[config.mk]
export PLATFORM = asap7
export DESIGN_NAME = buffer_reserve_ctrl_flat
export DESIGN_NICKNAME = d
export VERILOG_FILES = /design/src/rtl/buffer_reserve_ctrl_if.sv /design/src/rtl/buffer_reserve_ctrl.sv /design/src/flat_wrapper.sv
export SDC_FILE = /design/constraint.sdc
export NUM_CORES = 1
export LEC_CHECK = 0
export CAP_MARGIN = 20
export CORE_MARGIN = 1.5
export CORE_UTILIZATION = 67
export CORNER = TC
export CTS_CLUSTER_SIZE = 14
export DETAILED_ROUTE_END_ITERATION = 7
export DONT_BUFFER_PORTS = 1
export HOLD_SLACK_MARGIN = 12.0
export PLACE_DENSITY = 0.9
export SYNTH_ARGS = -nofsm -noshare
export SYNTH_HDL_FRONTEND = slang
export SYNTH_SLANG_ARGS = --single-unit
[constraint.sdc]
# times in ps, capacitances in fF
create_clock -name clk -period 496 [get_ports clk]
set_input_delay 49.6 -clock clk [delete_from_list [all_inputs] [get_ports clk]]
set_output_delay 49.6 -clock clk [all_outputs]
set_load 2 [all_outputs]
[src/rtl/buffer_reserve_ctrl_if.sv]
// Handshake bundle between the AHB register block / RX datapath / FIFO counter
// and the buffer reservation arbiter.
interface buffer_reserve_ctrl_if #(
    parameter int CNT_W = 7
);
    logic             txPacketSizeChanged;
    logic [CNT_W-1:0] txPacketDataSize;
    logic             rxDataReady;
    logic [CNT_W-1:0] bufferOccupancy;
    logic             clearRequest;
    logic             bufferReserved;
    logic [1:0]       reserveMode;
    logic             flushBuffer;
    logic             rxPending;
    logic             timeoutError;
    logic             sizeError;

    // Event inputs are single-cycle pulses with no back-pressure: a pulse is
    // consumed on the rising edge it is present at, whether or not it is acted on.
    modport master (
        output txPacketSizeChanged,
        output txPacketDataSize,
        output rxDataReady,
        output bufferOccupancy,
        output clearRequest,
        input  bufferReserved,
        input  reserveMode,
        input  flushBuffer,
        input  rxPending,
        input  timeoutError,
        input  sizeError
    );

    modport slave (
        input  txPacketSizeChanged,
        input  txPacketDataSize,
        input  rxDataReady,
        input  bufferOccupancy,
        input  clearRequest,
        output bufferReserved,
        output reserveMode,
        output flushBuffer,
        output rxPending,
        output timeoutError,
        output sizeError
    );
endinterface

[src/rtl/buffer_reserve_ctrl.sv]
// Reserves the shared USB/AHB packet buffer for one direction at a time (TX fill,
// RX drain or flush), with size checking, stall timeout and a pending-RX latch.
module buffer_reserve_ctrl #(
    parameter int DEPTH   = 64,
    parameter int CNT_W   = $clog2(DEPTH + 1),
    parameter int TIMEOUT = 1024,
    parameter int TO_W    = $clog2(TIMEOUT + 2)
) (
    input logic                  clk,
    input logic                  nRst,
    buffer_reserve_ctrl_if.slave bus
);

    // Encoding equals reserveMode, so the state is always visible on that output.
    typedef enum logic [1:0] {
        S_IDLE  = 2'b00,
        S_WRITE = 2'b01,
        S_READ  = 2'b10,
        S_FLUSH = 2'b11
    } state_e;

    localparam logic [CNT_W-1:0] DEPTH_C = CNT_W'(DEPTH);

    state_e           state_q, state_d;
    logic [CNT_W-1:0] target_q, target_d;
    logic [CNT_W-1:0] occ_q;
    logic [TO_W-1:0]  stall_q, stall_d;
    logic             rx_pend_q, rx_pend_d;
    logic             to_err_q, to_err_d;
    logic             sz_err_q, sz_err_d;

    logic tx_start;
    logic size_illegal;
    logic occ_moved;
    logic stall_hit;
    logic busy_q;

    assign tx_start     = bus.txPacketSizeChanged;
    assign size_illegal = (bus.txPacketDataSize == '0) || (bus.txPacketDataSize > DEPTH_C);
    assign occ_moved    = (bus.bufferOccupancy != occ_q);
    assign busy_q       = (state_q == S_WRITE) || (state_q == S_READ);

    // The abort fires on the edge at which the counter would reach TIMEOUT.
    if (TIMEOUT == 0) begin : g_no_timeout
        assign stall_hit = 1'b0;
    end else begin : g_timeout
        assign stall_hit = !occ_moved && (stall_q == TO_W'(TIMEOUT - 1));
    end

    always_comb begin
        state_d  = state_q;
        target_d = target_q;
        to_err_d = 1'b0;
        sz_err_d = 1'b0;

        unique case (state_q)
            S_IDLE: begin
                if (bus.clearRequest) begin
                    state_d = S_FLUSH;
                end else if (tx_start && size_illegal) begin
                    sz_err_d = 1'b1;
                end else if (tx_start) begin
                    target_d = bus.txPacketDataSize;
                    state_d  = S_WRITE;
                end else if (bus.rxDataReady || rx_pend_q) begin
                    state_d = S_READ;
                end
            end
            S_WRITE: begin
                if (bus.clearRequest) begin
                    state_d = S_FLUSH;
                end else if (bus.bufferOccupancy > target_q) begin
                    state_d  = S_FLUSH;
                    sz_err_d = 1'b1;
                end else if (bus.bufferOccupancy == target_q) begin
                    state_d = S_IDLE;
                end else if (stall_hit) begin
                    state_d  = S_FLUSH;
                    to_err_d = 1'b1;
                end
            end
            S_READ: begin
                if (bus.clearRequest) begin
                    state_d = S_FLUSH;
                end else if (bus.bufferOccupancy == '0) begin
                    state_d = S_IDLE;
                end else if (stall_hit) begin
                    state_d  = S_FLUSH;
                    to_err_d = 1'b1;
                end
            end
            S_FLUSH: begin
                if (bus.bufferOccupancy == '0) begin
                    state_d = S_IDLE;
                end
            end
            default: state_d = S_IDLE;
        endcase
    end

    // One-bit latch: an RX event that cannot be taken now is remembered until
    // the next entry into READ, unless an abort discards it.
    always_comb begin
        rx_pend_d = rx_pend_q;
        if (bus.clearRequest) begin
            rx_pend_d = 1'b0;
        end else if ((state_q == S_IDLE) && (state_d == S_READ)) begin
            rx_pend_d = 1'b0;
        end else if (bus.rxDataReady) begin
            rx_pend_d = 1'b1;
        end
    end

    always_comb begin
        stall_d = '0;
        if ((TIMEOUT != 0) && busy_q && (state_d == state_q) && !occ_moved) begin
            stall_d = stall_q + TO_W'(1);
        end
    end

    always_ff @(posedge clk or negedge nRst) begin
        if (!nRst) begin
            state_q   <= S_IDLE;
            target_q  <= '0;
            occ_q     <= '0;
            stall_q   <= '0;
            rx_pend_q <= 1'b0;
            to_err_q  <= 1'b0;
            sz_err_q  <= 1'b0;
        end else begin
            state_q   <= state_d;
            target_q  <= target_d;
            occ_q     <= bus.bufferOccupancy;
            stall_q   <= stall_d;
            rx_pend_q <= rx_pend_d;
            to_err_q  <= to_err_d;
            sz_err_q  <= sz_err_d;
        end
    end

    assign bus.bufferReserved = (state_q != S_IDLE);
    assign bus.reserveMode    = state_q;
    assign bus.flushBuffer    = (state_q == S_FLUSH);
    assign bus.rxPending      = rx_pend_q;
    assign bus.timeoutError   = to_err_q;
    assign bus.sizeError      = sz_err_q;

endmodule

[src/flat_wrapper.sv]
// flat-port wrapper written by rule: the top's interface ports become plain ports
module buffer_reserve_ctrl_flat 
#(
    parameter int DEPTH   = 64,
    parameter int CNT_W   = $clog2(DEPTH + 1),
    parameter int TIMEOUT = 1024,
    parameter int TO_W    = $clog2(TIMEOUT + 2)
)
  (clk, nRst, bus_txPacketSizeChanged, bus_txPacketDataSize, bus_rxDataReady, bus_bufferOccupancy, bus_clearRequest, bus_bufferReserved, bus_reserveMode, bus_flushBuffer, bus_rxPending, bus_timeoutError, bus_sizeError);
  buffer_reserve_ctrl_if #(.CNT_W(CNT_W)) bus_i ();
  input logic clk;
  input logic nRst;
  input wire logic [$bits(bus_i.txPacketSizeChanged)-1:0] bus_txPacketSizeChanged;
  input wire logic [$bits(bus_i.txPacketDataSize)-1:0] bus_txPacketDataSize;
  input wire logic [$bits(bus_i.rxDataReady)-1:0] bus_rxDataReady;
  input wire logic [$bits(bus_i.bufferOccupancy)-1:0] bus_bufferOccupancy;
  input wire logic [$bits(bus_i.clearRequest)-1:0] bus_clearRequest;
  output wire logic [$bits(bus_i.bufferReserved)-1:0] bus_bufferReserved;
  output wire logic [$bits(bus_i.reserveMode)-1:0] bus_reserveMode;
  output wire logic [$bits(bus_i.flushBuffer)-1:0] bus_flushBuffer;
  output wire logic [$bits(bus_i.rxPending)-1:0] bus_rxPending;
  output wire logic [$bits(bus_i.timeoutError)-1:0] bus_timeoutError;
  output wire logic [$bits(bus_i.sizeError)-1:0] bus_sizeError;
  assign bus_i.txPacketSizeChanged = bus_txPacketSizeChanged;
  assign bus_i.txPacketDataSize = bus_txPacketDataSize;
  assign bus_i.rxDataReady = bus_rxDataReady;
  assign bus_i.bufferOccupancy = bus_bufferOccupancy;
  assign bus_i.clearRequest = bus_clearRequest;
  assign bus_bufferReserved = bus_i.bufferReserved;
  assign bus_reserveMode = bus_i.reserveMode;
  assign bus_flushBuffer = bus_i.flushBuffer;
  assign bus_rxPending = bus_i.rxPending;
  assign bus_timeoutError = bus_i.timeoutError;
  assign bus_sizeError = bus_i.sizeError;
  buffer_reserve_ctrl #(.DEPTH(DEPTH), .CNT_W(CNT_W), .TIMEOUT(TIMEOUT), .TO_W(TO_W)) u_core (.clk(clk), .nRst(nRst), .bus(bus_i));
endmodule
[asap7_excerpts/config.mk]
# Some lines of asap7/config.mk
# A value set with ?= is a default, which the design's own settings replace.
export DONT_USE_CELLS          = *x1p*_ASAP7* *xp*_ASAP7*
export DONT_USE_CELLS          += SDF* ICG*
export PLACE_DENSITY ?= 0.60
export MIN_ROUTING_LAYER       ?= M2
export MIN_CLK_ROUTING_LAYER   ?= M4
export MAX_ROUTING_LAYER       ?= M7
[asap7_excerpts/tech.lef]
# Some lines of asap7/lef/asap7_tech_1x_201209.lef
LAYER M2
  TYPE ROUTING ;
  DIRECTION HORIZONTAL ;
  WIDTH 0.018 ;
  PITCH 0.045 0.036 ;
END M2
LAYER M3
  TYPE ROUTING ;
  DIRECTION VERTICAL ;
  PITCH 0.036 ;
  WIDTH 0.018 ;
END M3
LAYER M4
  TYPE ROUTING ;
  DIRECTION HORIZONTAL ;
  PITCH 0.048 ;
  WIDTH 0.024 ;
END M4
LAYER M5
  TYPE ROUTING ;
  DIRECTION VERTICAL ;
  PITCH 0.048 ;
  WIDTH 0.024 ;
END M5
LAYER M6
  TYPE ROUTING ;
  DIRECTION HORIZONTAL ;
  PITCH 0.064 ;
  WIDTH 0.032 ;
END M6
LAYER M7
  TYPE ROUTING ;
  DIRECTION VERTICAL ;
  PITCH 0.064 ;
  WIDTH 0.032 ;
  TYPE ROUTING ;
  DIRECTION VERTICAL ;
END M7
# Some lines of asap7/lef/asap7sc7p5t_28_R_1x_220121a.lef
SITE asap7sc7p5t
  CLASS CORE ;
  SIZE 0.054 BY 0.270 ;
END asap7sc7p5t
[asap7_excerpts/setRC.tcl]
# Some lines of asap7/setRC.tcl
# kohm/um and fF/um, for estimates until the routed wires are extracted.
set_layer_rc -layer M2 -resistance 4.62311E-02 -capacitance 1.84542E-01
set_layer_rc -layer M3 -resistance 3.63251E-02 -capacitance 1.53955E-01
set_layer_rc -layer M4 -resistance 2.03083E-02 -capacitance 1.89434E-01
set_layer_rc -layer M5 -resistance 1.93005E-02 -capacitance 1.71593E-01
set_layer_rc -layer M6 -resistance 1.18619E-02 -capacitance 1.76146E-01
set_layer_rc -layer M7 -resistance 1.25311E-02 -capacitance 1.47030E-01
set_wire_rc -signal -resistance 3.23151E-02 -capacitance 1.73323E-01
set_wire_rc -clock -resistance 5.13971E-02 -capacitance 1.44549E-01
[asap7_excerpts/cells.lib]
/* An excerpt, not the whole library; the values are those that the flow read. Cells: for some kinds
   of gate, the type with the most total area after synthesis (run 1). Some cells of the worst setup
   path after layout (run 1) are included. Some of that path's arcs have their delay table, with
   only the index points near the path's slews and loads. Units and nominal conditions, the same in
   each file, are given once. Everything else is left out. */
/* asap7/lib/NLDM/asap7sc7p5t_OA_RVT_TT_nldm_211120.lib.gz */
library (asap7sc7p5t_OA_RVT_TT_nldm_211120) {
  delay_model : table_lookup;
  capacitive_load_unit (1,ff);
  leakage_power_unit : "1pW";
  time_unit : "1ps";
  voltage_unit : "1V";
  nom_temperature : 25;
  nom_voltage : 0.7;
  operating_conditions (PVT_0P7V_25C) {
    process : 1;
    temperature : 25;
    voltage : 0.7;
  }
  lu_table_template (delay_template_7x7_x1) {
    variable_1 : input_net_transition;
    variable_2 : total_output_net_capacitance;
  }
  cell (OA211x2_ASAP7_75t_R) {
    area : 0.11664;
    leakage_power () {
      value : 158.446;
    }
    pin (Y) {
      direction : output;
      function : "(A1 * B * C) + (A2 * B * C)";
      max_capacitance : 92.16;
      timing () {
        related_pin : "A2";
        timing_sense : positive_unate;
        timing_type : combinational;
        cell_fall (delay_template_7x7_x1) {
          index_1 ("40, 80, 160");
          index_2 ("1.44, 2.88, 5.76");
          values ( \
            "42.454, 46.3592, 52.7151", \
            "53.2941, 57.3994, 63.9327", \
            "68.507, 72.948, 79.8174" \
          );
        }
      }
    }
    pin (A1) {
      direction : input;
      capacitance : 0.488092;
    }
    pin (A2) {
      direction : input;
      capacitance : 0.516908;
    }
    pin (B) {
      direction : input;
      capacitance : 0.393812;
    }
    pin (C) {
      direction : input;
      capacitance : 0.404454;
    }
  }
}
/* asap7/lib/NLDM/asap7sc7p5t_SEQ_RVT_TT_nldm_220123.lib */
library (asap7sc7p5t_SEQ_RVT_TT_nldm_220123) {
  lu_table_template (delay_template_7x7) {
    variable_1 : input_net_transition;
    variable_2 : total_output_net_capacitance;
  }
  cell (DFFASRHQNx1_ASAP7_75t_R) {
    area : 0.37908;
    leakage_power () {
      value : 288.555;
    }
    pin (QN) {
      direction : output;
      function : "IQN";
      max_capacitance : 46.08;
      timing () {
        related_pin : "CLK";
        timing_sense : non_unate;
        timing_type : rising_edge;
        cell_fall (delay_template_7x7) {
          index_1 ("20, 40");
          index_2 ("1.44, 2.88, 5.76");
          values ( \
            "63.2169, 72.3062, 85.7377", \
            "68.8819, 77.9739, 91.4094" \
          );
        }
      }
    }
    pin (CLK) {
      direction : input;
      capacitance : 0.462899;
    }
    pin (D) {
      direction : input;
      capacitance : 0.561679;
    }
    pin (RESETN) {
      direction : input;
      capacitance : 0.73979;
    }
    pin (SETN) {
      direction : input;
      capacitance : 1.07945;
    }
    ff (IQN,IQNN) {
      clear : "!SETN";
      clocked_on : "CLK";
      next_state : "!D";
      preset : "!RESETN";
    }
  }
}
/* asap7/lib/NLDM/asap7sc7p5t_SIMPLE_RVT_TT_nldm_211120.lib.gz */
library (asap7sc7p5t_SIMPLE_RVT_TT_nldm_211120) {
  lu_table_template (delay_template_7x7_x1) {
    variable_1 : input_net_transition;
    variable_2 : total_output_net_capacitance;
  }
  cell (AND5x1_ASAP7_75t_R) {
    area : 0.11664;
    pin (Y) {
      direction : output;
      function : "(A * B * C * D * E)";
      max_capacitance : 368.64;
      timing () {
        related_pin : "D";
        timing_sense : positive_unate;
        timing_type : combinational;
        cell_fall (delay_template_7x7_x1) {
          index_1 ("20, 40");
          index_2 ("5.76, 11.52");
          values ( \
            "44.0862, 62.9401", \
            "50.9371, 69.7946" \
          );
        }
      }
    }
    pin (A) {
      direction : input;
      capacitance : 0.515454;
    }
    pin (B) {
      direction : input;
      capacitance : 0.467662;
    }
    pin (C) {
      direction : input;
      capacitance : 0.466734;
    }
    pin (D) {
      direction : input;
      capacitance : 0.468173;
    }
    pin (E) {
      direction : input;
      capacitance : 0.505024;
    }
  }
  cell (OR3x1_ASAP7_75t_R) {
    area : 0.08748;
    pin (Y) {
      direction : output;
      function : "(A) + (B) + (C)";
      max_capacitance : 46.08;
      timing () {
        related_pin : "B";
        timing_sense : positive_unate;
        timing_type : combinational;
        cell_fall (delay_template_7x7_x1) {
          index_1 ("20, 40, 80");
          index_2 ("1.44, 2.88");
          values ( \
            "34.5532, 40.4876", \
            "39.0772, 45.0603", \
            "46.0072, 52.2006" \
          );
        }
      }
    }
    pin (A) {
      direction : input;
      capacitance : 0.591509;
    }
    pin (B) {
      direction : input;
      capacitance : 0.553062;
    }
    pin (C) {
      direction : input;
      capacitance : 0.553348;
    }
  }
  cell (OR4x1_ASAP7_75t_R) {
    area : 0.10206;
    leakage_power () {
      value : 88.8269;
    }
    pin (Y) {
      direction : output;
      function : "(A) + (B) + (C) + (D)";
      max_capacitance : 46.08;
    }
    pin (A) {
      direction : input;
      capacitance : 0.596175;
    }
    pin (B) {
      direction : input;
      capacitance : 0.551855;
    }
    pin (C) {
      direction : input;
      capacitance : 0.547777;
    }
    pin (D) {
      direction : input;
      capacitance : 0.567232;
    }
  }
  cell (XNOR2x2_ASAP7_75t_R) {
    area : 0.16038;
    leakage_power () {
      value : 236.537;
    }
    pin (Y) {
      direction : output;
      function : "(A * B) + (!A * !B)";
      max_capacitance : 92.16;
    }
    pin (A) {
      direction : input;
      capacitance : 0.972655;
    }
    pin (B) {
      direction : input;
      capacitance : 0.940348;
    }
  }
}
==> Use of the excerpt's cells after synthesis (run 1) <==
{ "synth_cells_by_type": {"columns": ["cell_type", "count", "area_um2"], "rows": [
  ["DFFASRHQNx1", 30, 11.372],
  ["OA211x2", 14, 1.633],
  ["XNOR2x2", 10, 1.604],
  ["OR4x1", 9, 0.919],
  ["OR3x1", 9, 0.787],
  ["AND5x1", 2, 0.233],
  ["types not in the excerpt (25)", 97, 10.031],
  ["total", 171, 26.579]
]} }

==> Cell delays on the worst setup path of the routed design (run 1) <==
Extracted parasitics: loads include the wires, and delays are computed at the effective capacitance, not at the whole load.
{ "layout_launch": {"path_kind": "flip-flop to flip-flop", "launch_clock_arrival_ps": 51.0} }
{ "layout_arcs": {"columns": ["cell_type", "pins", "edges", "wire_delay_in_ps", "in_slew_ps", "fanout", "load_cap_fF", "arc_delay_ps", "out_arrival_ps"], "rows": [
  ["DFFASRHQNx1", "CLK->QN", "rise->fall", 0.0, 28.9, 5, 3.99, 79.9, 130.9],
  ["OR5x1", "E->Y", "fall->fall", 0.2, 46.9, 5, 4.25, 69.6, 200.7],
  ["OR4x1", "D->Y", "fall->fall", 0.6, 42.8, 2, 1.68, 48.4, 249.7],
  ["OR4x1", "D->Y", "fall->fall", 0.1, 21.4, 3, 2.07, 46.7, 296.5],
  ["OR3x1", "B->Y", "fall->fall", 0.2, 24.5, 2, 1.84, 37.2, 333.9],
  ["AND5x1", "D->Y", "fall->fall", 0.1, 20.1, 11, 7.50, 49.2, 383.1],
  ["OA211x2", "A2->Y", "fall->fall", 1.2, 58.3, 1, 0.78, 45.6, 429.9]
]} }
{ "layout_path_end": {"arrival_time_ps": 430.0, "required_ps": 542.4, "slack_ps": 112.4} }

==> results of run 1 <==
[report_power, final]
group | leakage, nW | switching [W] | internal [W]
logic | 14.7 | 0.0000469 | 0.0000468
clock network | 0.955 | 0.0000243 | 0.0000272
registers | 4.93 | 0.0000194 | 0.0000702
[stage by stage]
| stage | cells | setup slack [ps] | total power, W | cell area, um^2 | util (%) |
|---|---|---|---|---|---|
| floorplan | 200 | 144 | 0.000169 | 27.8 | - |
| global placement | 239 | 131 | 0.000172 | 28.7 | 77.1 |
| detailed placement | 239 | 121 | 0.000175 | 28.7 | 77.1 |
| CTS | 268 | 115 | 0.000229 | 31.0 | 83.4 |
| global route | 278 | 105 | 0.000241 | 31.8 | 85.4 |
| finish | 278 | 112 | 0.000235 | 31.8 | 85.4 |
[cell usage after synthesis (all sizes together)]
master      n  area (um^2)
AND5        2        0.233
NAND2       7        0.612
AND3        1       0.0875
OR3         9        0.787
OAI21       5        0.583
OA21        7        0.714
AOI211      1        0.175
NAND3       2        0.321
AO221       1        0.146
OR5         2        0.233
AO21        6        0.525
AOI21       1        0.117
XOR2        9         1.44
OAI22       1        0.146
INV        15        0.656
OA31        3        0.656
BUF         5        0.437
AOI22       1        0.146
AND4        4        0.408
NOR3        3        0.481
OR4         9        0.919
DFFASRHQN  30         11.4
XNOR2      10         1.60
TIEHI       1       0.0437
AO32        1        0.117
OA211      14         1.63
AO211       1        0.233
AND2       10        0.875
OR2         2        0.175
NOR2        8        0.700
[worst max path at each step]
stage / slack [ps] / cells past startpoint / start / to
floorplan: 144 / 7 / u_core.stall_q[0] / u_core.stall_q[1]
global placement: 131 / 6 / u_core.stall_q[0] / u_core.stall_q[2]
detailed placement: 121 / 6 / u_core.stall_q[0] / u_core.stall_q[0]
CTS: 115 / 6 / u_core.stall_q[0] / u_core.stall_q[8]
global route: 105 / 6 / u_core.stall_q[0] / u_core.stall_q[10]
finish: 112 / 6 / u_core.stall_q[0] / u_core.stall_q[10]
[metal layers]
layer	vias up	GRT usage [%]	share of wire, %
M7	-	0	0
M6	0	0	0
M5	0	3.33	4.7
M4	26	2.61	12
M3	187	18.0	54
M2	1063	15.1	29
M1	705	-	-
[cells by family after synthesis]
family | after synthesis
other | 1
buffers and inverters | 20
flip-flops | 30
AND/OR/NAND/NOR | 59
AO/OA/AOI/OAI | 42
XOR/XNOR | 19
[flip-flops by register name, indices dropped and copies added, names as in the netlist]
| name | cells |
|---|---|
| u_core.bus.reserveMode | 2 |
| u_core.bus.rxPending | 1 |
| u_core.bus.sizeError | 1 |
| u_core.target_q | 7 |
| u_core.occ_q | 7 |
| u_core.stall_q | 11 |
| u_core.bus.timeoutError | 1 |
[area by class of cell]
type / count / area share (%)
Timing Repair Buffer: 31 / 7.11
Inverter: 15 / 2.07
Sequential cell: 30 / 35.8
Multi-Input combinational cell: 120 / 44.3
Tap cell: 44 / 4.04
Tie cell: 30 / 4.13
Clock buffer: 8 / 2.57
[worst max-delay path: stages (launching register included)]
cell and delay (ps):
DFFASRHQNx1_ASAP7_75t_R 80, OR5x1_ASAP7_75t_R 70, OR4x1_ASAP7_75t_R 48, OR4x1_ASAP7_75t_R 47
OR3x1_ASAP7_75t_R 37, AND5x1_ASAP7_75t_R 49, OA211x2_ASAP7_75t_R 46
==> results list, run 1 <==
- The initialized floorplan defines 22 standard-cell rows.
* CTS Buffer Depth: 2
* Sequential standard cell area: 11.4 um^2
- Number of slew-limit violations in the final report: 0
- A synthesized cell averages 0.155 um^2.
- Classification of the worst setup path: flip-flop to flip-flop
* Worst R2R Setup Slack: ~110 ps
* Worst Min Path Start: bus_txPacketDataSize[4]
- Measured along the y axis, the die boundary spans 9.30 um.
- Fill cells in the final layout number between 100 and 150.
* Iteration-0 DRC count of the detailed router: 36
- Before antenna repair, the detailed router went through 4 iterations.
* Status: finished, final reports clean
- Hold/Removal Path Class: input pin to flip-flop
* ANT cells: 0
- Kind of end point of the critical path: flip-flop
- The number of endpoints with negative hold slack in the final report came to 0.
* Adder and majority cell fraction of the synthesized area: 0%
* Clock network latency to the later pin of the worst-skew pair: about 50 ps
- After synthesis, the largest family of logic cells by area is simple AND/OR/NAND/NOR gates.
- For this run the aggregate overflow at the end of global routing stands at 0.
- The die covers 86.5 um^2.
- The analysis attributes to cell leakage a power of 20.6 nW.
* RR Endpoint: u_core.stall_q[10]
- Compound-Gate Fraction of Synth Area: 19.5%
- Number of buffers created by CTS: 5
- Entering global routing, the biggest net connects 31 pins.
- Dividing the final minimum period by the clock period gives between 70% and 80%.
- Number of placed I/O pins: 26
* Root cell of the clock tree: BUFx2_ASAP7_75t_R
- Detailed routing placed a total of 322 um of wire on M3.
* Number of instances resized during post-cts repair: 0
- Wire length per cell: 2.13 um
- Clock tree from TritonCTS: done
- Leading cell type in the layout, fill and taps excluded: BUFx2_ASAP7_75t_R
- Actual slew at the worst max-slew pin: 127 ps
- Hold Buf Count CTS: 21
* Fraction of the mapped netlist area in simple logic gates: 21.9%
- Total DRC errors in the routed layout: 0
- Counting instances, the worst hold path has a depth of 2.
* Largest vdd supply drop: roughly 2.2 mV
- Endpoint, Worst Hold: u_core.target_q[4]
- Most used cells in the layout excluding fill and tap cells: BUFx2_ASAP7_75t_R, DFFASRHQNx1_ASAP7_75t_R, TIEHIx1_ASAP7_75t_R
- Data required time at the worst endpoint: 542 ps
* Area growth, synth to finish: 19.5%
* Clock slew seen by the registers of the worst setup and hold paths: 29 ps
- Count of endpoints failing setup in the final report: 0
- Dividing total power by cell area gives a power density of 7390 nW/um^2.
- In this run the tightest slew margin relative to its limit is about three fifths.
- The worst register-to-register path begins at u_core.stall_q[0].
- The clock drives 30 sinks.
* Initial standard-cell utilization of the core: 71.4%
* Total routed wirelength: 591 um
* Net count reported at finish: 252
- The count of buffers added on input and output ports is 0.
- The mapped netlist covers 26.6 um^2.
* Total half-perimeter wirelength after legalization and detailed placement: 376 um
- Crit path DAT: around 430 ps
* Maximum frequency from static timing analysis: around 2600 MHz
- For this block, wires on M2 add up to 171 um.
- Synthesis handed over a netlist of roughly 170 instances.
- Setup repair after global routing left no endpoint under its margin.
- Hold is met by between 15 and 20 ps.
- In the detailed route, the total length drawn on M4 is 68 um.
- After synthesis, flip-flops and latches occupy 42.8% of the total area.
- From left edge to right edge, the die measures 9.30 um.
* Parity-gate share of the synthesized area counting xor and xnor cells: a little under an eighth
- Subtracting the final worst setup slack from the clock period gives 384 ps.
- After detailed routing, the number of vias per cell comes to 7.13.
* Number of warnings reported in the yosys synthesis log: 1
- Total negative slack: 0 ps
* Post-DRT Antenna Nets: 0
* Number of violations of the max-capacitance limit: 0
* Placeable Area: approximately 37 um^2
* Combined area of the multi-input logic cells: between 10 and 15 um^2
- Detailed routing inserted a total of 1981 vias.
* Worst Path Max Fanout: 11
- R2R depth: 6
* H-tree Lvls: 2
- Across the routed clock network, the largest skew measured is just under 4 ps.
* Number of distinct standard cells referenced by the synthesized netlist: 31
- Across every metal layer, demand over resource in global routing totals 8.07%.
- The number of global-route vias before repair was 1834.
* Wire length of the first global-routing pass: 889 um
- Routability-driven placement finished with a final weighted congestion of 0.508.
- Startpoint Class: flip-flop
- Setup repair bufs after CTS: 0
- The post-route netlist has 40.6% of its cells at a drive strength greater than 1.
- Number of register bits inferred by synthesis: 30
No activity file was read; power rests on OpenSTA's default activity.
==> run 2, diff against run 1 <==
--- a/config.mk
+++ b/config.mk
@@ -7,13 +7,13 @@
 export LEC_CHECK = 0
 export CAP_MARGIN = 20
 export CORE_MARGIN = 1.5
-export CORE_UTILIZATION = 67
+export CORE_UTILIZATION = 62
 export CORNER = TC
 export CTS_CLUSTER_SIZE = 14
 export DETAILED_ROUTE_END_ITERATION = 7
 export DONT_BUFFER_PORTS = 1
 export HOLD_SLACK_MARGIN = 12.0
-export PLACE_DENSITY = 0.9
+export PLACE_DENSITY = 0.84
 export SYNTH_ARGS = -nofsm -noshare
 export SYNTH_HDL_FRONTEND = slang
 export SYNTH_SLANG_ARGS = --single-unit
==> constraint.sdc (replaced) <==
# times in ps, capacitances in fF
create_clock -name clk -period 393 [get_ports clk]
set_input_delay 39.3 -clock clk [delete_from_list [all_inputs] [get_ports clk]]
set_output_delay 39.3 -clock clk [all_outputs]
set_load 2 [all_outputs]
==> results list, run 2 (same netlist as run 1, synthesis figures left out) <==
* Registers with the most flip-flops: u_core.stall_q: 11 flops, u_core.occ_q: 7 flops, u_core.target_q: 7 flops
- The worst setup skew after layout was 4.80 ps (+0.949 ps).
* Sequential standard cell area: 11.4 um^2 (unchanged)
- The worst-skew pair later-pin latency is 51 ps (about the same).
- The number of DRC violations after detailed-routing iteration 0 came to 35 (-2.8%).
* Port buffer count: 0 (unchanged)
- The placeable core region came to 40.6 um^2 (+9.1%).
* Die Outline Area: 91.1 um^2 (+5.4%)
* Maximum number of pins on one net before global-route repair: 31 (unchanged)
- The highest ir drop seen on vdd is 2.62 mV (+19%).
* H-tree Lvls: 2 (unchanged)
- The slack of the worst reg-to-reg path was 29 ps (-83 ps).
- The via count of the routed design came to 1944 (-1.9%).
- Post-DRT Antenna Nets: 0 (unchanged)
* Total routed wirelength: 533 um (-9.8%)
* Actual slew at the worst max-slew pin: 129 ps (+1.68 ps)
- The remaining design rule violation count was 0 (unchanged).
- Cells along the critical path: OR5x1 > OR4x1 > OR4x1 > OR3x1 > AND5x1 > OA211x2
* Worst Path Max Fanout: 11 (unchanged)
- Reg2Reg Launch Point: u_core.stall_q[0]
- Startpoint Class: flip-flop
- Clock tree from TritonCTS: done
- Cell seen most often among critical-path stages: OR4x1_ASAP7_75t_R
- Crit path DAT: 408 ps (-22 ps)
* Area growth, synth to finish: 22.7%
- The worst path setup slack after routing is 29.4 ps (-83.1 ps).
* Kind of end point of the critical path: flip-flop
* Share of layout cells above drive strength 1: 42.8% (+2.2 points)
- The achievable frequency came to 2750 MHz (+5.5%).
- The relative contribution of sequential cells to total power came to 34.4% (-3.7 points).
- Most used cells in the layout excluding fill and tap cells: BUFx2_ASAP7_75t_R, DFFASRHQNx1_ASAP7_75t_R, TIEHIx1_ASAP7_75t_R
- Register ranked first by flip-flop count: u_core.stall_q
* Switching power share of the total: 36.9% (-1.7 points)
- The max-cap violation count is 0 (unchanged).
- Portion of total power attributed to combinational logic: 43.3% (+3.4 points)
- The TritonCTS buffer count was 5 (unchanged).
- ANT cells: 0 (unchanged)
- The clock net sink count was 30 (unchanged).
- Status: finished, final reports clean
- Global-route usage over all layers: 7.55% (-0.52 points)
- Setup repair after global routing left no endpoint under its margin.
- Psw: 0.000114 W (+26%)
* Classification of the worst setup path: flip-flop to flip-flop
* Leakage power: 21.8 nW (+5.5%)
- Root cell of the clock tree: BUFx2_ASAP7_75t_R
- Initial standard-cell utilization of the core: 65.5% (-5.9 points)
- Number of placement rows: 23 (+4.5%)
* Capture point of the worst path: u_core.stall_q[9]
- The shortest clock period the worst path allows after layout was 364 ps (-19.9 ps).
* Period utilisation layout: 92.5% (+15 points)
- Horiz. Die Dim: 9.55 um (+2.7%)
* Hold/Removal Path Class: input pin to flip-flop
* Leading cell type in the layout, fill and taps excluded: BUFx2_ASAP7_75t_R
- The number of nets in the layout came to 261 (+3.6%).
- The number of endpoints with negative hold slack in the final report came to 0 (unchanged).
- Vias in the first global route: 1841 (+0.38%)
* Length of the first detailed-routing pass in iterations: 4 (unchanged)
* Total half-perimeter wirelength after legalization and detailed placement: 374 um (-0.53%)
* Die Ht: 9.55 um (+2.7%)
- R2R depth: 6 (unchanged)
- The global route total overflow came to 0 (unchanged).
* Routability Congestion: 0.505 (-0.67%)
- The routed via count divided by cell count came to 6.73 (-5.6%).
- Wire length per cell: 1.84 um (-13%)
- Crit path max-delay cell type: DFFASRHQNx1_ASAP7_75t_R
* Clock slew seen by the registers of the worst setup and hold paths: 28 ps (-2 ps)
- The most critical setup path has its startpoint at u_core.stall_q[0].
- The count of final max-slew check failures came to 0 (unchanged).
- The maximum number of buffers from clock root to sink is 2 (unchanged).
* Largest incremental delay on the critical path: 79 ps (about the same)
* Final Instance Area: 32.6 um^2 (+2.7%)
- The required time of the critical path came to 438 ps (-105 ps).
* Smallest hold slack: 17.2 ps (+1.85 ps)
- Fill cells: 177 (+37%)
- Worst setup timing slack at the placement stage: 36.3 ps (-84.8 ps)
* RR Endpoint: u_core.stall_q[9]
- Largest register FFs: 11 (unchanged)
- The standard cell area after detailed placement was 29.1 um^2 (+1.4%).
- The total negative setup slack came to 0 ps (unchanged).
* Pwr dens: 9460 nW/um^2 (+28%)
- The internal power component came to 0.000195 W (+35%).
- Combined area of the multi-input logic cells: 14.1 um^2 (unchanged)
- The power share of the clock group came to 22.3% (+0.3 points).
* Max-slew headroom at the worst pin: 59.8% (-0.52 points)
- Wire length of the first global-routing pass: 863 um (-2.9%)
- Count of endpoints failing setup in the final report: 0 (unchanged)
- Number of placed I/O pins: 26 (unchanged)
## run 2: cell types whose count changed in the layout (fill, tap and decap cells not counted)
cell	previous run	this run
BUFx2_ASAP7_75t_R	37	41
BUFx8_ASAP7_75t_R	1	3
BUFx10_ASAP7_75t_R	1	0
BUFx3_ASAP7_75t_R	0	4
## run 2: power by group through the flow
stage / Sequential [W] / Combinational (W) / Clock [W]
final: 0.000106 / 0.000134 / 0.0000689
after global routing: 0.000107 / 0.000139 / 0.0000713
after detailed placement: 0.000108 / 0.000117 / 0
after CTS: 0.000105 / 0.000132 / 0.0000679
after global placement: 0.000107 / 0.000114 / 0
after floorplan: 0.000105 / 0.000108 / 0
## run 2: what timing repair did
item / CTS / global route
hold buffers: 35 / 1
setup buffers: 0 / 0
resized for setup: 0 / 0
endpoints found under the hold margin: 45 / 1
## run 2: critical path, delay by kind of cell, from the launching register on
kind	cells	cell delay, ps
AO/OA/AOI/OAI	1	45
AND/OR/NAND/NOR	5	233
flip-flops	1	79
## run 2: worst min path at each step
stage	slack, ps	cells after the start	start	endpoint
3_5_place_dp	19	0	nRst	u_core.bus.rxPending
5_1_grt	15	3	bus_txPacketSizeChanged	u_core.bus.reserveMode[0]
2_1_floorplan	18	0	nRst	u_core.bus.reserveMode[0]
6_report	17	3	bus_txPacketSizeChanged	u_core.bus.reserveMode[0]
4_1_cts	14	2	bus_rxDataReady	u_core.bus.rxPending
3_3_place_gp	19	0	nRst	u_core.bus.rxPending
## run 2: per-layer routing
| layer | global-route usage, % | vias to the layer above | wire length [um] |
|---|---|---|---|
| M1 | - | 723 | - |
| M2 | 13.8 | 1042 | 158 |
| M3 | 17.4 | 157 | 290 |
| M4 | 2.83 | 22 | 62 |
| M5 | 2.46 | 0 | 22 |
| M6 | 0 | 0 | 0 |
| M7 | 0 | - | 0 |
## run 2: area by class of cell
type	instances	area share, %
clock buffers	8	2.73
inverters	15	2.01
multi-input cells	120	43.1
flip-flops and latches	30	34.9
well taps	46	4.11
tie cells	30	4.02
repair buffers	40	9.12
## run 2: per-stage QoR
stage               total power, W  util, %  instances
floorplan                 0.000213        -        200
global placement          0.000221     71.7        245
detailed placement        0.000224     71.7        245
CTS                       0.000305     80.2        288
global route              0.000317     80.4        289
finish                    0.000309     80.4        289
==> run 3, diff against run 2 <==
--- a/config.mk
+++ b/config.mk
@@ -6,14 +6,16 @@
 export NUM_CORES = 1
 export LEC_CHECK = 0
 export CAP_MARGIN = 20
+export CELL_PAD_IN_SITES_DETAIL_PLACEMENT = 0
+export CELL_PAD_IN_SITES_GLOBAL_PLACEMENT = 1
 export CORE_MARGIN = 1.5
-export CORE_UTILIZATION = 62
+export CORE_UTILIZATION = 51
 export CORNER = TC
 export CTS_CLUSTER_SIZE = 14
 export DETAILED_ROUTE_END_ITERATION = 7
 export DONT_BUFFER_PORTS = 1
 export HOLD_SLACK_MARGIN = 12.0
-export PLACE_DENSITY = 0.84
+export PLACE_DENSITY = 0.85
 export SYNTH_ARGS = -nofsm -noshare
 export SYNTH_HDL_FRONTEND = slang
 export SYNTH_SLANG_ARGS = --single-unit
==> results list, run 3 (same netlist as run 1, synthesis figures left out) <==
- Status: finished, final reports clean
- RR Endpoint: u_core.stall_q[4]
- Port buffer count: 0 (unchanged)
- The power per standard cell area was 9210 nW/um^2 (-2.6%).
* Number of buffers and inverters on the critical path: 0 (unchanged)
- Total negative slack: 0 ps (unchanged)
- The number of nets in the layout came to 261 (unchanged).
- Kind of end point of the critical path: flip-flop
* Routability Congestion: 0.542 (+7.4%)
- The overall die height was 10.2 um (+7.0%).
- Post-DRT Antenna Nets: 0 (unchanged)
- Largest register FFs: 11 (unchanged)
* M3 wire length: 261 um (-10%)
- The effective utilization at floorplan came to 52.7% (-13 points).
- Standard cell area after detailed placement: 29.2 um^2 (+0.30%)
- Setup repair bufs after CTS: 0 (unchanged)
- Total half-perimeter wirelength after legalization and detailed placement: 363 um (-2.8%)
* Cells along the critical path: OR5x1 > OR4x1 > OR4x1 > OR3x1 > AND5x1 > OA211x2
- The achievable frequency was 2720 MHz (-1.2%).
- Final worst setup slack: 25.0 ps (-4.36 ps)
- In the final layout, the registers with the most flip-flops are u_core.stall_q: 11 flops, u_core.occ_q: 7 flops, u_core.target_q: 7 flops.
- The utilization after layout is 64.8% (-16 points).
- Grouping stages by cell kind, the critical path spends the most delay in simple AND/OR/NAND/NOR gates.
* Largest vdd supply drop: 2.28 mV (-13%)
- Number of placement rows: 26 (+13%)
- Startpoint Class: flip-flop
- Period utilisation layout: 93.6% (+1.1 points)
- The total inserted antenna cells was 0 (unchanged).
- The largest net degree at the start of global routing came to 31 (unchanged).
- CTS Buffer Depth: 2 (unchanged)
* Number of slew-limit violations in the final report: 0 (unchanged)
- Count of endpoints failing setup in the final report: 0 (unchanged)
- RSZ-0062 raised after global routing: false
* Worst Path Max Fanout: 11 (unchanged)
* Clock slew seen by the registers of the worst setup and hold paths: 30 ps (+2 ps)
- The slack of the worst reg-to-reg path came to 25 ps (-4 ps).
- Number of instances resized during post-cts repair: 0 (unchanged)
* Number of violations of the max-capacitance limit: 0 (unchanged)
- Number of buffers created by CTS: 5 (unchanged)
- Register ranked first by flip-flop count: u_core.stall_q
* Wire length per cell: 1.70 um (-7.6%)
- Root cell of the clock tree: BUFx2_ASAP7_75t_R
- Final worst clock skew: 5.20 ps (+0.398 ps)
- Area growth, synth to finish: 22.9%
- R2R depth: 6 (unchanged)
- Vias after detailed routing: 1938 (-0.31%)
- The fraction of layout cells with a size suffix above 1 is 42.6% (-0.24 points).
* Placeable Area: 50.4 um^2 (+24%)
- The number of endpoints with negative hold slack in the final report was 0 (unchanged).
- Cell depth of the worst hold path: 3 (unchanged)
* Fill cells: 281 (+59%)
- Number of placed I/O pins: 26 (unchanged)
- Final Critical Period: 368 ps (+4.36 ps)
- In this run the critical register-to-register path is launched from u_core.stall_q[0].
* Global-route usage over all layers: 6.16% (-1.4 points)
- The global route total overflow came to 0 (unchanged).
* Smallest hold slack: 15.9 ps (-1.34 ps)
- Clock tree from TritonCTS: done
- Worst setup timing slack at the placement stage: 35.5 ps (-0.827 ps)
- Wire length of the first global-routing pass: 803 um (-7.0%)
- The cell area after layout came to 32.7 um^2 (+0.13%).
- By startpoint and endpoint, the worst setup path is classified as flip-flop to flip-flop.
- The routed length on M4 came to 42 um (-32%).
- The horizontal die dimension was 10.2 um (+7.0%).
- The routed wire length came to 501 um (-6.0%).
- The leakage dissipation is 21.6 nW (-0.75%).
- Actual slew at the worst max-slew pin: 131 ps (+2.15 ps)
- The clock net sink count was 30 (unchanged).
- The routed via count divided by cell count was 6.59 (-2.0%).
* Crit path DAT: 412 ps (+4 ps)
- Cell seen most often among critical-path stages: OR4x1_ASAP7_75t_R
- Leading cell type in the layout, fill and taps excluded: BUFx2_ASAP7_75t_R
- Iteration-0 DRC count of the detailed router: 32 (-8.6%)
* Total DRC errors in the routed layout: 0 (unchanged)
- The CTS H-tree depth was 2 (unchanged).
- Data required time at the worst endpoint: 437 ps (about the same)
* Largest incremental delay on the critical path: 80 ps (about the same)
- The length of routed wiring on M2 is 167 um (+5.7%).
- The min-delay analysis places its worst path in the category input pin to flip-flop.
- The worst slew margin relative to its limit is 59.2% (-0.67 points).
- Die Outline Area: 104 um^2 (+15%)
* Endpoint, Worst Hold: u_core.bus.reserveMode[0]
- The worst-skew pair later-pin latency is 51 ps (about the same).
- Crit path max-delay cell type: DFFASRHQNx1_ASAP7_75t_R
* Length of the first detailed-routing pass in iterations: 2 (-2)
- Worst Min Path Start: bus_clearRequest
- Vias in the first global route: 1832 (-0.49%)
* Most used cells in the layout excluding fill and tap cells: BUFx2_ASAP7_75t_R, DFFASRHQNx1_ASAP7_75t_R, TIEHIx1_ASAP7_75t_R
[run 3: area by class of cell]
class / count / area, um^2 / area share, %
multi-input cells: 120 / 14.1 / 43.1
tie cells: 30 / 1.31 / 4.02
well taps: 52 / 1.52 / 4.64
inverters: 15 / 0.656 / 2.01
flip-flops and latches: 30 / 11.4 / 34.8
clock buffers: 7 / 0.773 / 2.37
repair buffers: 40 / 2.96 / 9.06
[run 3: power breakdown]
group          internal (W)  switching [W]  total [W]
sequential        0.0000886      0.0000189   0.000108
combinational     0.0000666      0.0000619   0.000129
clock             0.0000341      0.0000307  0.0000648
[run 3: worst min-delay path, cell delays in order]
cell and delay (ps):
BUFx2_ASAP7_75t_R 17, OAI21x1_ASAP7_75t_R 13, NAND3x1_ASAP7_75t_R 14
[run 3: repair_timing]
action | in CTS | in global routing
endpoints found under the hold margin | 46 | 1
setup endpoints to repair | 0 | 0
hold buffers | 36 | 1
[run 3: metrics by stage]
step	std cells	power (W)
finish	294	0.000301
global route	294	0.000311
CTS	293	0.000300
detailed placement	250	0.000222
global placement	250	0.000220
floorplan	200	0.000213
[run 3: how the worst max path moves through the flow]
stage | from | to | slack [ps] | cells after the start
floorplan | u_core.stall_q[0] | u_core.stall_q[1] | 41 | 7
global placement | u_core.stall_q[0] | u_core.stall_q[2] | 40 | 6
detailed placement | u_core.stall_q[0] | u_core.stall_q[3] | 35 | 6
CTS | u_core.stall_q[0] | u_core.stall_q[1] | 28 | 6
global route | u_core.stall_q[0] | u_core.stall_q[4] | 17 | 6
finish | u_core.stall_q[0] | u_core.stall_q[4] | 25 | 6
[run 3: routing by layer]
metal | global-route usage [%] | part of all wire [%]
M2 | 11.3 | 33
M3 | 13.4 | 52
M4 | 2.63 | 8.4
M5 | 2.56 | 6.0
M6 | 0 | 0
M7 | 0 | 0
